## src/rtl/vga_pkg.sv

```systemverilog
// Default 800x600 @ 60 Hz (40 MHz pixel clock) timing constants and shared helpers
// for the VGA timing source.
package vga_pkg;

    localparam int COUNT_W = 11;

    localparam int VGA_H_VISIBLE     = 800;
    localparam int VGA_H_FRONT_PORCH = 40;
    localparam int VGA_H_SYNC        = 128;
    localparam int VGA_H_BACK_PORCH  = 88;
    localparam int VGA_V_VISIBLE     = 600;
    localparam int VGA_V_FRONT_PORCH = 1;
    localparam int VGA_V_SYNC        = 4;
    localparam int VGA_V_BACK_PORCH  = 23;

    localparam int VGA_H_TOTAL      = VGA_H_VISIBLE + VGA_H_FRONT_PORCH + VGA_H_SYNC + VGA_H_BACK_PORCH;
    localparam int VGA_H_BLNK_START = VGA_H_VISIBLE;
    localparam int VGA_H_SYNC_START = VGA_H_VISIBLE + VGA_H_FRONT_PORCH;
    localparam int VGA_H_SYNC_END   = VGA_H_SYNC_START + VGA_H_SYNC;

    localparam int VGA_V_TOTAL      = VGA_V_VISIBLE + VGA_V_FRONT_PORCH + VGA_V_SYNC + VGA_V_BACK_PORCH;
    localparam int VGA_V_BLNK_START = VGA_V_VISIBLE;
    localparam int VGA_V_SYNC_START = VGA_V_VISIBLE + VGA_V_FRONT_PORCH;
    localparam int VGA_V_SYNC_END   = VGA_V_SYNC_START + VGA_V_SYNC;

    // Eight vertical colour bars, white first, black last.
    function automatic logic [11:0] bar_colour(input logic [2:0] sel);
        case (sel)
            3'd0:    return 12'hFFF;
            3'd1:    return 12'hFF0;
            3'd2:    return 12'h0FF;
            3'd3:    return 12'h0F0;
            3'd4:    return 12'hF0F;
            3'd5:    return 12'hF00;
            3'd6:    return 12'h00F;
            default: return 12'h000;
        endcase
    endfunction

endpackage

```

## src/rtl/vga_if.sv

```systemverilog
// Pixel-position stream shared by the timing source and the drawing stages.
interface vga_if;
    import vga_pkg::*;

    logic [COUNT_W-1:0] hcount;
    logic [COUNT_W-1:0] vcount;
    logic               hsync;
    logic               vsync;
    logic               hblnk;
    logic               vblnk;
    logic [11:0]        rgb;

    modport vga_out (output hcount, vcount, hsync, vsync, hblnk, vblnk, rgb);
    modport vga_in  (input  hcount, vcount, hsync, vsync, hblnk, vblnk, rgb);

endinterface

```

## src/rtl/vga_axis_counter.sv

```systemverilog
// One timing axis: wrapping position counter plus registered sync/blank decode of
// the next count, so decode and count land in the same register stage.
module vga_axis_counter
    import vga_pkg::*;
#(
    parameter int TOTAL      = VGA_H_TOTAL,
    parameter int BLNK_START = VGA_H_BLNK_START,
    parameter int SYNC_START = VGA_H_SYNC_START,
    parameter int SYNC_END   = VGA_H_SYNC_END
) (
    input  logic               clk,
    input  logic               rst,
    input  logic               en,
    output logic [COUNT_W-1:0] count,
    output logic               wrap,
    output logic               sync,
    output logic               blnk
);

    localparam logic [COUNT_W-1:0] LAST       = COUNT_W'(TOTAL - 1);
    localparam logic [COUNT_W-1:0] BLNK_C     = COUNT_W'(BLNK_START);
    localparam logic [COUNT_W-1:0] SYNC_FIRST = COUNT_W'(SYNC_START);
    localparam logic [COUNT_W-1:0] SYNC_LAST  = COUNT_W'(SYNC_END - 1);

    logic [COUNT_W-1:0] count_q, count_d;
    logic               sync_q, sync_d;
    logic               blnk_q, blnk_d;

    // Combinational: tells the next axis that this edge wraps.
    assign wrap = en && (count_q == LAST);

    always_comb begin
        count_d = count_q;
        if (en) begin
            count_d = wrap ? '0 : count_q + COUNT_W'(1);
        end
        sync_d = (count_d >= SYNC_FIRST) && (count_d <= SYNC_LAST);
        blnk_d = (count_d >= BLNK_C);
    end

    always_ff @(posedge clk or posedge rst) begin
        if (rst) begin
            count_q <= '0;
            sync_q  <= 1'b0;
            blnk_q  <= 1'b0;
        end else begin
            count_q <= count_d;
            sync_q  <= sync_d;
            blnk_q  <= blnk_d;
        end
    end

    assign count = count_q;
    assign sync  = sync_q;
    assign blnk  = blnk_q;

endmodule

```

## src/rtl/vga_timing.sv

```systemverilog
// VGA timing source: registered, mutually aligned position/sync/blank stream plus frame_start.
// Define VGA_TIMING_TEST_PATTERN_EN to drive 8 colour bars on rgb instead of constant black.
module vga_timing
    import vga_pkg::*;
#(
    parameter int H_VISIBLE     = VGA_H_VISIBLE,
    parameter int H_FRONT_PORCH = VGA_H_FRONT_PORCH,
    parameter int H_SYNC        = VGA_H_SYNC,
    parameter int H_BACK_PORCH  = VGA_H_BACK_PORCH,
    parameter int V_VISIBLE     = VGA_V_VISIBLE,
    parameter int V_FRONT_PORCH = VGA_V_FRONT_PORCH,
    parameter int V_SYNC        = VGA_V_SYNC,
    parameter int V_BACK_PORCH  = VGA_V_BACK_PORCH
) (
    input  logic   clk,
    input  logic   rst,
    vga_if.vga_out vga_out,
    output logic   frame_start
);

    localparam int H_TOTAL      = H_VISIBLE + H_FRONT_PORCH + H_SYNC + H_BACK_PORCH;
    localparam int H_SYNC_START = H_VISIBLE + H_FRONT_PORCH;
    localparam int V_TOTAL      = V_VISIBLE + V_FRONT_PORCH + V_SYNC + V_BACK_PORCH;
    localparam int V_SYNC_START = V_VISIBLE + V_FRONT_PORCH;

    if (H_TOTAL > 2048 || V_TOTAL > 2048) begin : g_width_check
        $error("vga_timing: H_TOTAL/V_TOTAL do not fit the 11-bit counters");
    end

    logic [COUNT_W-1:0] hcount, vcount;
    logic               h_wrap, v_wrap;
    logic               hsync, vsync, hblnk, vblnk;
    logic               frame_start_q;

    vga_axis_counter #(
        .TOTAL      (H_TOTAL),
        .BLNK_START (H_VISIBLE),
        .SYNC_START (H_SYNC_START),
        .SYNC_END   (H_SYNC_START + H_SYNC)
    ) u_hcnt (
        .clk   (clk),
        .rst   (rst),
        .en    (1'b1),
        .count (hcount),
        .wrap  (h_wrap),
        .sync  (hsync),
        .blnk  (hblnk)
    );

    vga_axis_counter #(
        .TOTAL      (V_TOTAL),
        .BLNK_START (V_VISIBLE),
        .SYNC_START (V_SYNC_START),
        .SYNC_END   (V_SYNC_START + V_SYNC)
    ) u_vcnt (
        .clk   (clk),
        .rst   (rst),
        .en    (h_wrap),
        .count (vcount),
        .wrap  (v_wrap),
        .sync  (vsync),
        .blnk  (vblnk)
    );

    // A vertical wrap implies a horizontal wrap: the next edge lands on (0,0).
    always_ff @(posedge clk or posedge rst) begin
        if (rst) begin
            frame_start_q <= 1'b0;
        end else begin
            frame_start_q <= v_wrap;
        end
    end

`ifdef VGA_TIMING_TEST_PATTERN_EN
    localparam logic [COUNT_W-1:0] H_BLNK_C = COUNT_W'(H_VISIBLE);
    localparam logic [COUNT_W-1:0] V_BLNK_C = COUNT_W'(V_VISIBLE);

    logic [COUNT_W-1:0] hcount_d, vcount_d;
    logic [11:0]        rgb_q, rgb_d;

    // Recompute the next position here so the colour registers alongside the counters.
    always_comb begin
        hcount_d = h_wrap ? '0 : hcount + COUNT_W'(1);
        vcount_d = vcount;
        if (h_wrap) begin
            vcount_d = v_wrap ? '0 : vcount + COUNT_W'(1);
        end
        rgb_d = 12'h000;
        if (hcount_d < H_BLNK_C && vcount_d < V_BLNK_C) begin
            rgb_d = bar_colour(hcount_d[9:7]);
        end
    end

    always_ff @(posedge clk or posedge rst) begin
        if (rst) begin
            rgb_q <= 12'h000;
        end else begin
            rgb_q <= rgb_d;
        end
    end

    assign vga_out.rgb = rgb_q;
`else
    assign vga_out.rgb = 12'h000;
`endif

    assign vga_out.hcount = hcount;
    assign vga_out.vcount = vcount;
    assign vga_out.hsync  = hsync;
    assign vga_out.vsync  = vsync;
    assign vga_out.hblnk  = hblnk;
    assign vga_out.vblnk  = vblnk;
    assign frame_start    = frame_start_q;

endmodule

```

## src/flat_wrapper.sv

```systemverilog
// flat-port wrapper written by rule: the top's interface ports become plain ports
module vga_timing_flat import vga_pkg::*;
#(
    parameter int H_VISIBLE     = VGA_H_VISIBLE,
    parameter int H_FRONT_PORCH = VGA_H_FRONT_PORCH,
    parameter int H_SYNC        = VGA_H_SYNC,
    parameter int H_BACK_PORCH  = VGA_H_BACK_PORCH,
    parameter int V_VISIBLE     = VGA_V_VISIBLE,
    parameter int V_FRONT_PORCH = VGA_V_FRONT_PORCH,
    parameter int V_SYNC        = VGA_V_SYNC,
    parameter int V_BACK_PORCH  = VGA_V_BACK_PORCH
)
  (clk, rst, frame_start, vga_out_hcount, vga_out_vcount, vga_out_hsync, vga_out_vsync, vga_out_hblnk, vga_out_vblnk, vga_out_rgb);
  vga_if vga_out_i ();
  input  logic clk;
  input  logic rst;
  output logic frame_start;
  output wire logic [$bits(vga_out_i.hcount)-1:0] vga_out_hcount;
  output wire logic [$bits(vga_out_i.vcount)-1:0] vga_out_vcount;
  output wire logic [$bits(vga_out_i.hsync)-1:0] vga_out_hsync;
  output wire logic [$bits(vga_out_i.vsync)-1:0] vga_out_vsync;
  output wire logic [$bits(vga_out_i.hblnk)-1:0] vga_out_hblnk;
  output wire logic [$bits(vga_out_i.vblnk)-1:0] vga_out_vblnk;
  output wire logic [$bits(vga_out_i.rgb)-1:0] vga_out_rgb;
  assign vga_out_hcount = vga_out_i.hcount;
  assign vga_out_vcount = vga_out_i.vcount;
  assign vga_out_hsync = vga_out_i.hsync;
  assign vga_out_vsync = vga_out_i.vsync;
  assign vga_out_hblnk = vga_out_i.hblnk;
  assign vga_out_vblnk = vga_out_i.vblnk;
  assign vga_out_rgb = vga_out_i.rgb;
  vga_timing #(.H_VISIBLE(H_VISIBLE), .H_FRONT_PORCH(H_FRONT_PORCH), .H_SYNC(H_SYNC), .H_BACK_PORCH(H_BACK_PORCH), .V_VISIBLE(V_VISIBLE), .V_FRONT_PORCH(V_FRONT_PORCH), .V_SYNC(V_SYNC), .V_BACK_PORCH(V_BACK_PORCH)) u_core (.clk(clk), .rst(rst), .vga_out(vga_out_i), .frame_start(frame_start));
endmodule
```

## config.mk

```make
export PLATFORM = asap7
export DESIGN_NAME = vga_timing_flat
export DESIGN_NICKNAME = d
export VERILOG_FILES = /design/src/rtl/vga_pkg.sv /design/src/rtl/vga_if.sv /design/src/rtl/vga_axis_counter.sv /design/src/rtl/vga_timing.sv /design/src/flat_wrapper.sv
export SDC_FILE = /design/constraint.sdc
export NUM_CORES = 1
export LEC_CHECK = 0
export BUFFER_PORTS_ARGS = -buffer_cell BUFx2_ASAP7_75t_R
export CORE_ASPECT_RATIO = 1.5
export CORE_MARGIN = 2.5
export CORE_UTILIZATION = 55
export CORNER = BC
export CTS_BUF_LIST = BUFx8_ASAP7_75t_R
export DETAILED_ROUTE_END_ITERATION = 7
export PLACE_DENSITY = 0.81
export SLEW_MARGIN = 10
export SYNTH_ARGS = -nofsm -noshare
export SYNTH_HDL_FRONTEND = slang
export SYNTH_SLANG_ARGS = --single-unit
```

## constraint.sdc

```tcl
# times in ps, capacitances in fF
create_clock -name clk -period 330 [get_ports clk]
set_clock_uncertainty 20 [all_clocks]
set_input_delay 16.5 -clock clk [delete_from_list [all_inputs] [get_ports clk]]
set_output_delay 16.5 -clock clk [all_outputs]
set_load 10 [all_outputs]
```

==> results.cfg, run 1 <==
[worst_setup_path]
crit_chain = OR5x1 > OR5x1 > BUFx3 > OR4x2 > AND5x1 > AND5x1 > OR3x1
worst_ep_required_time_ps = 341
setup.worst_path.end_class = register
critPathLaunchType = register
critPathMaxFanout = 10
worstPathArrival_ps = 304
cp.buffers_inverters = 1
crit_family = simple AND/OR/NAND/NOR gates
critPathMaxStageDelay_ps = 58
cp_slowest_cell = OR5x1_ASAP7_75t_R
crit_type = register to register

[pwr]
pwr-share-clk = 0.480
swShare = 0.326
power.sequential.fraction = 0.421
power.net_switching_mw = 0.0550
power.ir.vdd_worst_uv = 3320
power_mw = 0.169
power_per_cell_area_nw_per_um2 = 5970
p_int_mw = 0.114
p_comb_frac = 0.099
power.static_leakage_nw = 14.4

[worst_hold_path]
holdCritPathClass = primary input to asynchronous set/reset pin

[route]
route.antenna.remaining_nets = 0
via_per_inst = 5.76
initial_drt_markers = 57
post_drt_wl_per_cell_um = 1.84
firstDrtPassIters = 3
vias = 1607
drt_drc_violations_left = 0
wirelength_um = 514

[logic_synthesis]
synth_flop_cell = DFFASRHQNx1_ASAP7_75t_R
yosys_warnings = 1
synth.avg_cell_area_um2 = 0.140
synth.yosys.seq_area_share = 0.437
ffs_latches_synth = 27
netlist_instances = 167
fraction_of_registers_with_async_set_reset = 1.00
yosys.cell_types.count = 35
syn-cell-area_um2 = 23.4

[clock_tree]
tritoncts = built
post-cts-setup-buffer-count = 0
ctsLongestPathBuffers = 2
cts_resized = 0
worst_skew_pair.late_latency_ps = 36
worst_setup_hold_path_clk_slew_ps = 16
maximum_level_of_the_cts_h_tree = 1
buffer_cell_driving_the_clock_tree_root = BUFx8_ASAP7_75t_R
cts-buffers-inserted = 3
cts_hold_buf = 0
cts.sink_count = 27

[floorplan]
die_h_um = 13.0
start_util = 0.592
die_width_um = 10.3
die_area_um2 = 134
floorplan.io_pins = 41
std_cell_rows = 28
core_area_um2 = 39.6

[sta]
fmaxAchievable_ghz = 3.42
timing.final.setup_violations = 0
tns_ps = 0
tightest_slew_ps = 163
slew_headroom = 0.492
final_hold_viol_count = 0
period_minus_slack_ps = 293
layout_worst_path_cycle_share = 0.887
rsz0062_at_grt = no
final_max_slew_viol_count = 0

[global_route]
overflow = 0
grt_max_degree = 28
first_global_vias = 1594
wire_length_of_the_first_global_routing_pass_um = 794
track_usage = 0.0460

[finish]
num-nets-final = 226
flow.area_growth_from_synthesis_pct = 20.8
final_layout_size_suffix_gt1_frac = 0.336
antenna_cells_inserted = 0

[placement]
port_buffers = 28
gp_congestion = 0.534
dpl.hpwl_um = 433

[outcome]
status = finished, final reports clean

[job]
drv.max_cap_violation_count = 0
cell families (layout without fill, tap and decap cells):
logic type	Yosys count	in the layout	share of synthesized area
AOI/OAI and AO/OA	22	22	0.123
other	2	39	0.00373
xor gates and xnor gates	11	11	0.0753
buffers and inverters	45	64	0.108
DFF	27	27	0.437
and+or+nand+nor	60	60	0.253
cell usage after synthesis, drive strengths merged (3+ instances only):
cell type,n,area share
AND2,10,0.037
AND3,4,0.016
AND4,5,0.024
AO21,7,0.026
AOI211,3,0.022
BUF,16,0.054
DFFASRHQN,27,0.44
INV,29,0.054
NAND2,6,0.022
NOR2,7,0.029
OAI21,5,0.025
OR2,4,0.016
OR3,12,0.049
OR4,5,0.024
OR5,4,0.020
XNOR2,10,0.068
worst reg2reg max path: stages (launching register included):
cell and delay [ps]:
DFFASRHQNx1_ASAP7_75t_R 54, OR5x1_ASAP7_75t_R 39, OR5x1_ASAP7_75t_R 58, BUFx3_ASAP7_75t_R 26, OR4x2_ASAP7_75t_R 33, AND5x1_ASAP7_75t_R 20, AND5x1_ASAP7_75t_R 18, OR3x1_ASAP7_75t_R 20
registers in the layout (all words and copies together), names as in the netlist:
signal               cells
u_core.u_vcnt.count     11
u_core.u_vcnt.sync       1
u_core.u_hcnt.sync       1
u_core.frame_start       1
u_core.u_hcnt.count     11
u_core.u_vcnt.blnk       1
u_core.u_hcnt.blnk       1
per-layer routing:
layer  part of all wire  vias up  routed length [um]  global-route usage
M7                    0        -                   0                   0
M6                    0        0                   0                   0
M5                0.058        0                  30              0.0158
M4                0.095       29                  49              0.0255
M3                 0.57       99                 294               0.114
M2                 0.27      868                 140              0.0653
M1                    -      611                   -                   -
power by group through the flow:
stage / Clock (mW) / Combinational [mW] / Sequential [mW]
4_1_cts: 0.0821 / 0.0162 / 0.0712
3_5_place_dp: 0 / 0.0162 / 0.0730
5_1_grt: 0.0859 / 0.0176 / 0.0711
3_3_place_gp: 0 / 0.0162 / 0.0730
6_report: 0.0810 / 0.0167 / 0.0711
2_1_floorplan: 0 / 0.0189 / 0.0730
metrics by stage:
step / utilization / instance area, um2 / std cells / setup slack (ps) / hold slack (ps)
3_5_place_dp: 0.700 / 27.7 / 275 / 42.6 / 21.7
2_1_floorplan: - / 25.0 / 204 / 51.3 / 17.6
6_report: 0.715 / 28.3 / 279 / 37.4 / 1.37
5_1_grt: 0.715 / 28.3 / 279 / 33.2 / 6.18
4_1_cts: 0.715 / 28.3 / 279 / 40.1 / 2.49
3_3_place_gp: 0.700 / 27.7 / 275 / 45.6 / 20.3
layout make-up:
class	count	area [um2]
clock buffers	3	0.525
clock inverters	1	0.0583
fillers	221	11.3
inverters	29	1.27
multi-input cells	93	10.6
flip-flops and latches	27	10.2
well taps	56	1.63
tie cells	39	1.71
repair buffers	31	2.30
placed cells by master (no fill, tap or decap), drive strengths merged:
| cell | instances |
|---|---|
| OAI21 | 5 |
| BUF | 34 |
| XNOR2 | 10 |
| AO31 | 2 |
| OR5 | 4 |
| AND4 | 5 |
| OA21 | 1 |
| AOI21 | 1 |
| TIEHI | 27 |
| NOR2 | 7 |
| OA211 | 1 |
| INV | 30 |
| AND2 | 10 |
| TIELO | 12 |
| OAI22 | 1 |
| NAND2 | 6 |
| NAND3 | 1 |
| XOR2 | 1 |
| OA31 | 1 |
| AO21 | 7 |
| OR4 | 5 |
| OR3 | 12 |
| DFFASRHQN | 27 |
| AOI211 | 3 |
| AND5 | 2 |
| OR2 | 4 |
| AND3 | 4 |
worst paths after layout:
kind                                        start  slack [ps]  cells after the start                endpoint
max in group asynchronous                     rst         266                      2  u_core.u_vcnt.count[3]
setup reg to reg           u_core.u_hcnt.count[3]          37                      7      u_core.u_vcnt.blnk
setup / recovery           u_core.u_hcnt.count[3]          37                      7      u_core.u_vcnt.blnk
min in group clk           u_core.u_hcnt.count[0]          19                      0  u_core.u_hcnt.count[0]
hold reg to reg            u_core.u_hcnt.count[0]          19                      0  u_core.u_hcnt.count[0]
hold / removal                                rst           1                      2      u_core.frame_start
Power figures use the tool's default switching activity.
==> run 2, diff against run 1 <==
GPL_TIMING_DRIVEN = 0   (was not set)
==> results.cfg, run 2 (same netlist as run 1, synthesis figures left out) <==
[job]
drv.max_cap_violation_count = 0

[placement]
placedCellCount = 288
gp_congestion = 0.496
dpl.hpwl_um = 388
dpl_worst_slack_ps = 38.6
port_buffers = 28
dpl_cell_area_um2 = 28.7

[clock_tree]
buffer_cell_driving_the_clock_tree_root = BUFx8_ASAP7_75t_R
tritoncts = built
ctsLongestPathBuffers = 2
cts.sink_count = 27
worst_skew_pair.late_latency_ps = 36
post-cts-setup-buffer-count = 0
cts-buffers-inserted = 3
cts_hold_buf = 0
cts_resized = 0
worst_setup_hold_path_clk_slew_ps = 14
maximum_level_of_the_cts_h_tree = 1

[finish]
flow.area_growth_from_synthesis_pct = 25.0
final_layout_size_suffix_gt1_frac = 0.369
most_common_library_cell_in_the_layout_ignoring_fill_and_taps = BUFx2_ASAP7_75t_R
post_layout_nonfiller_instances = 292
layout_common_cells = BUFx2_ASAP7_75t_R (41), INVx1_ASAP7_75t_R (30), DFFASRHQNx1_ASAP7_75t_R (27), TIEHIx1_ASAP7_75t_R (27), TIELOx1_ASAP7_75t_R (12)
antenna_cells_inserted = 0
post_route_cell_area_um2 = 29.3
num-nets-final = 239

[route]
via_per_inst = 5.59
wirelength_um = 476
m3_wirelength_um = 262
vias = 1633
post_drt_wl_per_cell_um = 1.63
route.antenna.remaining_nets = 0
wl_m4_um = 46
routedLengthm2_um = 138
drt_drc_violations_left = 0
firstDrtPassIters = 4
initial_drt_markers = 51

[pwr]
power.net_switching_mw = 0.0552
power_mw = 0.171
power.ir.vdd_worst_uv = 3760
power_per_cell_area_nw_per_um2 = 5850
power.sequential.fraction = 0.415
power.static_leakage_nw = 15.5
pwr-share-clk = 0.468
p_comb_frac = 0.117
swShare = 0.322
p_int_mw = 0.116

[sta]
final_hold_viol_count = 0
fmaxAchievable_ghz = 3.40
min_setup_slack_post_route_ps = 35.6
tightest_slew_ps = 168
rsz0062_at_grt = no
slew_headroom = 0.475
layout_worst_path_cycle_share = 0.892
tns_ps = 0
timing.final.setup_violations = 0
period_minus_slack_ps = 294
final_max_slew_viol_count = 0

[worst_setup_path]
crit_chain = OR5x1 > BUFx3 > OR5x1 > BUFx3 > OR4x2 > AND4x2 > OR4x1 > AOI211x1
critPathMaxStageDelay_ps = 55
cp_slowest_cell = DFFASRHQNx1_ASAP7_75t_R
crit_type = register to register
critPathMaxFanout = 7
setup.worst_path.end_class = register
worst-r2r-setup-slack_ps = 36
r2r.worst_path.cells = 8
cp.buffers_inverters = 2
crit_family = simple AND/OR/NAND/NOR gates
worstReg2RegStart = u_core.u_hcnt.count[4]
critPathLaunchType = register
critical_path.reg2reg.endpoint = u_core.u_vcnt.sync
worst_ep_required_time_ps = 331
worstPathArrival_ps = 295

[global_route]
wire_length_of_the_first_global_routing_pass_um = 746
track_usage = 0.0429
overflow = 0
first_global_vias = 1564
grt_max_degree = 28

[floorplan]
die_width_um = 10.3
die_area_um2 = 134
start_util = 0.592
die_h_um = 13.0
core_area_um2 = 39.6
std_cell_rows = 28
floorplan.io_pins = 41

[worst_hold_path]
holdCritPathClass = primary input to asynchronous set/reset pin

[outcome]
status = finished, final reports clean
run 2: cell count changes in the layout (fill, tap and decap cells not counted):
| cell | change |
|---|---|
| BUFx2_ASAP7_75t_R | +13 |
| BUFx3_ASAP7_75t_R | -1 |
| BUFx6f_ASAP7_75t_R | +1 |
| INVx1_ASAP7_75t_R | +1 |
| INVx2_ASAP7_75t_R | -1 |
run 2: worst reg2reg max path, stage delays in order, from the launching register on:
cell	delay, ps
DFFASRHQNx1_ASAP7_75t_R	55
OR5x1_ASAP7_75t_R	36
BUFx3_ASAP7_75t_R	18
OR5x1_ASAP7_75t_R	34
BUFx3_ASAP7_75t_R	19
OR4x2_ASAP7_75t_R	40
AND4x2_ASAP7_75t_R	19
OR4x1_ASAP7_75t_R	27
AOI211x1_ASAP7_75t_R	12
run 2: layout make-up:
cell class | count | area (um2)
Multi-Input combinational cell | 93 | 10.6
Fill cell | 238 | 10.3
Sequential cell | 27 | 10.2
Timing Repair Buffer | 28 | 2.04
Tie cell | 39 | 1.71
Tap cell | 56 | 1.63
Buffer | 16 | 1.27
Inverter | 29 | 1.27
Clock buffer | 3 | 0.525
Clock inverter | 1 | 0.0437
run 2: worst max path at each step:
| stage | endpoint | cells after the start | from |
|---|---|---|---|
| floorplan | u_core.u_vcnt.sync | 8 | u_core.u_hcnt.count[4] |
| global placement | u_core.u_vcnt.sync | 8 | u_core.u_hcnt.count[4] |
| detailed placement | u_core.u_vcnt.sync | 8 | u_core.u_hcnt.count[4] |
| CTS | u_core.u_vcnt.sync | 8 | u_core.u_hcnt.count[4] |
| global route | u_core.u_vcnt.sync | 8 | u_core.u_hcnt.count[4] |
| finish | u_core.u_vcnt.sync | 8 | u_core.u_hcnt.count[4] |
run 2: power groups by stage:
stage,sequential (mW),clock (mW),combinational (mW)
2_1_floorplan,0.0730,0,0.0189
3_3_place_gp,0.0730,0,0.0195
3_5_place_dp,0.0730,0,0.0196
4_1_cts,0.0712,0.0804,0.0196
5_1_grt,0.0711,0.0850,0.0209
6_report,0.0712,0.0803,0.0200
run 2: per-layer routing:
layer | track usage | vias to the layer above | part of all wire
M1 | - | 637 | -
M7 | 0 | - | 0
M4 | 0.0276 | 31 | 0.097
M5 | 0.0146 | 0 | 0.057
M2 | 0.0648 | 889 | 0.29
M3 | 0.100 | 76 | 0.55
M6 | 0 | 0 | 0
run 2: per-stage QoR:
stage	utilization	hold WS, ps
after global placement	0.725	21.3
after CTS	0.740	4.06
after global routing	0.740	5.96
after detailed placement	0.725	21.6
final	0.740	2.64
after floorplan	-	17.6
==> run 3, diff against run 2 <==
SYNTH_HIERARCHICAL = 1   (was not set)
SYNTH_MINIMUM_KEEP_SIZE = 0   (was not set)
==> results.cfg, run 3 <==
[floorplan]
die_width_um = 10.2
std_cell_rows = 28
core_area_um2 = 39.2
die_area_um2 = 132
floorplan.io_pins = 41
die_h_um = 12.9
start_util = 0.577

[route]
route.antenna.remaining_nets = 0
vias = 1635
via_per_inst = 5.54
post_drt_wl_per_cell_um = 1.54
drt_drc_violations_left = 0
wirelength_um = 454
initial_drt_markers = 27
firstDrtPassIters = 2

[logic_synthesis]
synth.avg_cell_area_um2 = 0.138
synthDominantAreaCellType = DFFASRHQNx1_ASAP7_75t_R
synth_flop_cell = DFFASRHQNx1_ASAP7_75t_R
proportion_of_netlist_area_held_by_the_largest_area_contributor = 0.453
netlist_instances = 164
synthMostInstantiatedCell = INVx1_ASAP7_75t_R
fraction_of_registers_with_async_set_reset = 1.00
synth.top_cells.by_area = DFFASRHQNx1_ASAP7_75t_R (45%), XNOR2x2_ASAP7_75t_R (8.5%), INVx1_ASAP7_75t_R (6.0%)
synth.yosys.seq_area_share = 0.453
yosys.cell_types.count = 28
list_of_most_frequent_post_synthesis_cells = INVx1_ASAP7_75t_R (31), DFFASRHQNx1_ASAP7_75t_R (27), BUFx2_ASAP7_75t_R (13)
ffs_latches_synth = 27
syn-cell-area_um2 = 22.6
yosys_warnings = 35

[sta]
tns_ps = 0
timing.final.setup_violations = 0
fmaxAchievable_ghz = 3.37
period_minus_slack_ps = 297
final_hold_viol_count = 0
rsz0062_at_grt = no
slew_headroom = 0.752
hold-worst-slack_ps = 6.40
tightest_slew_ps = 79.5
final_max_slew_viol_count = 0
layout_worst_path_cycle_share = 0.900
min_setup_slack_post_route_ps = 32.8

[worst_setup_path]
worstReg2RegStart = u_core/u_hcnt/count[0]
critPathMaxFanout = 6
crit_path_start = u_core/u_hcnt/count[0]
crit_type = register to register
worst_ep_required_time_ps = 332
path_common_cell = INVx1_ASAP7_75t_R
worst-r2r-setup-slack_ps = 33
worstPathArrival_ps = 300
setup.worst_path.end_class = register
critPathMaxStageDelay_ps = 53
crit_chain = INVx1 > AND5x1 > AND2x2 > INVx1 > OR4x1 > OA211x2 > BUFx3 > OAI21x1 > AND4x1
cp_slowest_cell = DFFASRHQNx1_ASAP7_75t_R
critPathLaunchType = register

[placement]
placedCellCount = 287
gp_congestion = 0.502
dpl_worst_slack_ps = 34.5
port_buffers = 28
dpl.hpwl_um = 385

[finish]
antenna_cells_inserted = 0
ff_latch_area_um2 = 10.2
final_layout_size_suffix_gt1_frac = 0.351
most_common_library_cell_in_the_layout_ignoring_fill_and_taps = BUFx2_ASAP7_75t_R
layout_common_cells = BUFx2_ASAP7_75t_R (45), INVx1_ASAP7_75t_R (32), TIEHIx1_ASAP7_75t_R (31), DFFASRHQNx1_ASAP7_75t_R (27)
num-fill-cells = 233
num-nets-final = 242
multi_input_logic_area_um2 = 9.61
flow.area_growth_from_synthesis_pct = 27.6
post_layout_nonfiller_instances = 295

[clock_tree]
tritoncts = built
maximum_level_of_the_cts_h_tree = 1
worst_skew_pair.late_latency_ps = 35
worst_setup_hold_path_clk_slew_ps = 13
buffer_cell_driving_the_clock_tree_root = BUFx8_ASAP7_75t_R
cts.sink_count = 27
cts-buffers-inserted = 3
ctsLongestPathBuffers = 2

[global_route]
first_global_vias = 1516
overflow = 0
wire_length_of_the_first_global_routing_pass_um = 718
grt_max_degree = 15
track_usage = 0.0422

[pwr]
power.static_leakage_nw = 15.0
power_per_cell_area_nw_per_um2 = 18100
power.ir.vdd_worst_uv = 7140

[outcome]
status = finished, final reports clean

[worst_hold_path]
holdCritPathClass = primary input to asynchronous set/reset pin

[job]
drv.max_cap_violation_count = 0
==> run 3: report_power, final <==
part           switching [mW]  internal (mW)
logic                   0.173         0.0895
clock network          0.0370         0.0422
registers              0.0389          0.143
total                   0.249          0.274
==> run 3: stage by stage <==
| stage | utilization | power [mW] | cell area, um2 |
|---|---|---|---|
| global placement | 0.714 | 0.445 | 28.0 |
| floorplan | - | 0.399 | 24.3 |
| global route | 0.736 | 0.541 | 28.9 |
| CTS | 0.736 | 0.526 | 28.9 |
| detailed placement | 0.714 | 0.447 | 28.0 |
| finish | 0.736 | 0.524 | 28.9 |
==> run 3: kinds of logic after synthesis <==
logic type | share of synthesized area
flops | 0.453
other cells | 0.00774
simple gates | 0.230
buf+inv | 0.115
compound gates | 0.0948
xor+xnor | 0.101
==> run 3: path summary, 6_finish.rpt <==
check	to	cells past startpoint
min in group clk	u_core/u_hcnt/count[5]	1
setup reg to reg	u_core/u_vcnt/sync	9
hold / removal	u_core/frame_start	6
hold reg to reg	u_core/u_hcnt/count[5]	1
setup / recovery	u_core/u_vcnt/sync	9
max in group asynchronous	u_core/u_vcnt/count[0]	5
==> run 3: area by class of cell <==
cell class,count,share of cell area
buffer,14,0.0359
clock buffer,3,0.0182
clock inverter,1,0.00152
inverter,34,0.0541
multi-input combinational,85,0.333
sequential,27,0.355
tap,56,0.0566
tie,43,0.0652
timing repair buffer,32,0.0808
==> run 3: routing by layer <==
metal  vias to the layer above  global-route usage  routed length [um]
M2                         887              0.0690                 130
M3                          93              0.0928                 244
M4                          24              0.0274                  56
M7                           -                   0                   0
M1                         631                   -                   -
M6                           0                   0                   0
M5                           0              0.0150                  23
==> run 3: critical path: cells and delay by family, from the launching register on <==
| family | cells | cell delay [ps] |
|---|---|---|
| simple gates | 4 | 125 |
| flops | 1 | 53 |
| buf+inv | 3 | 50 |
| compound gates | 2 | 34 |
==> run 3: repair_timing <==
item | in CTS | in global routing
hold buffers | 4 | 0
resized for setup | 0 | 0
hold endpoints to repair | 27 | 0
setup buffers | 0 | 0
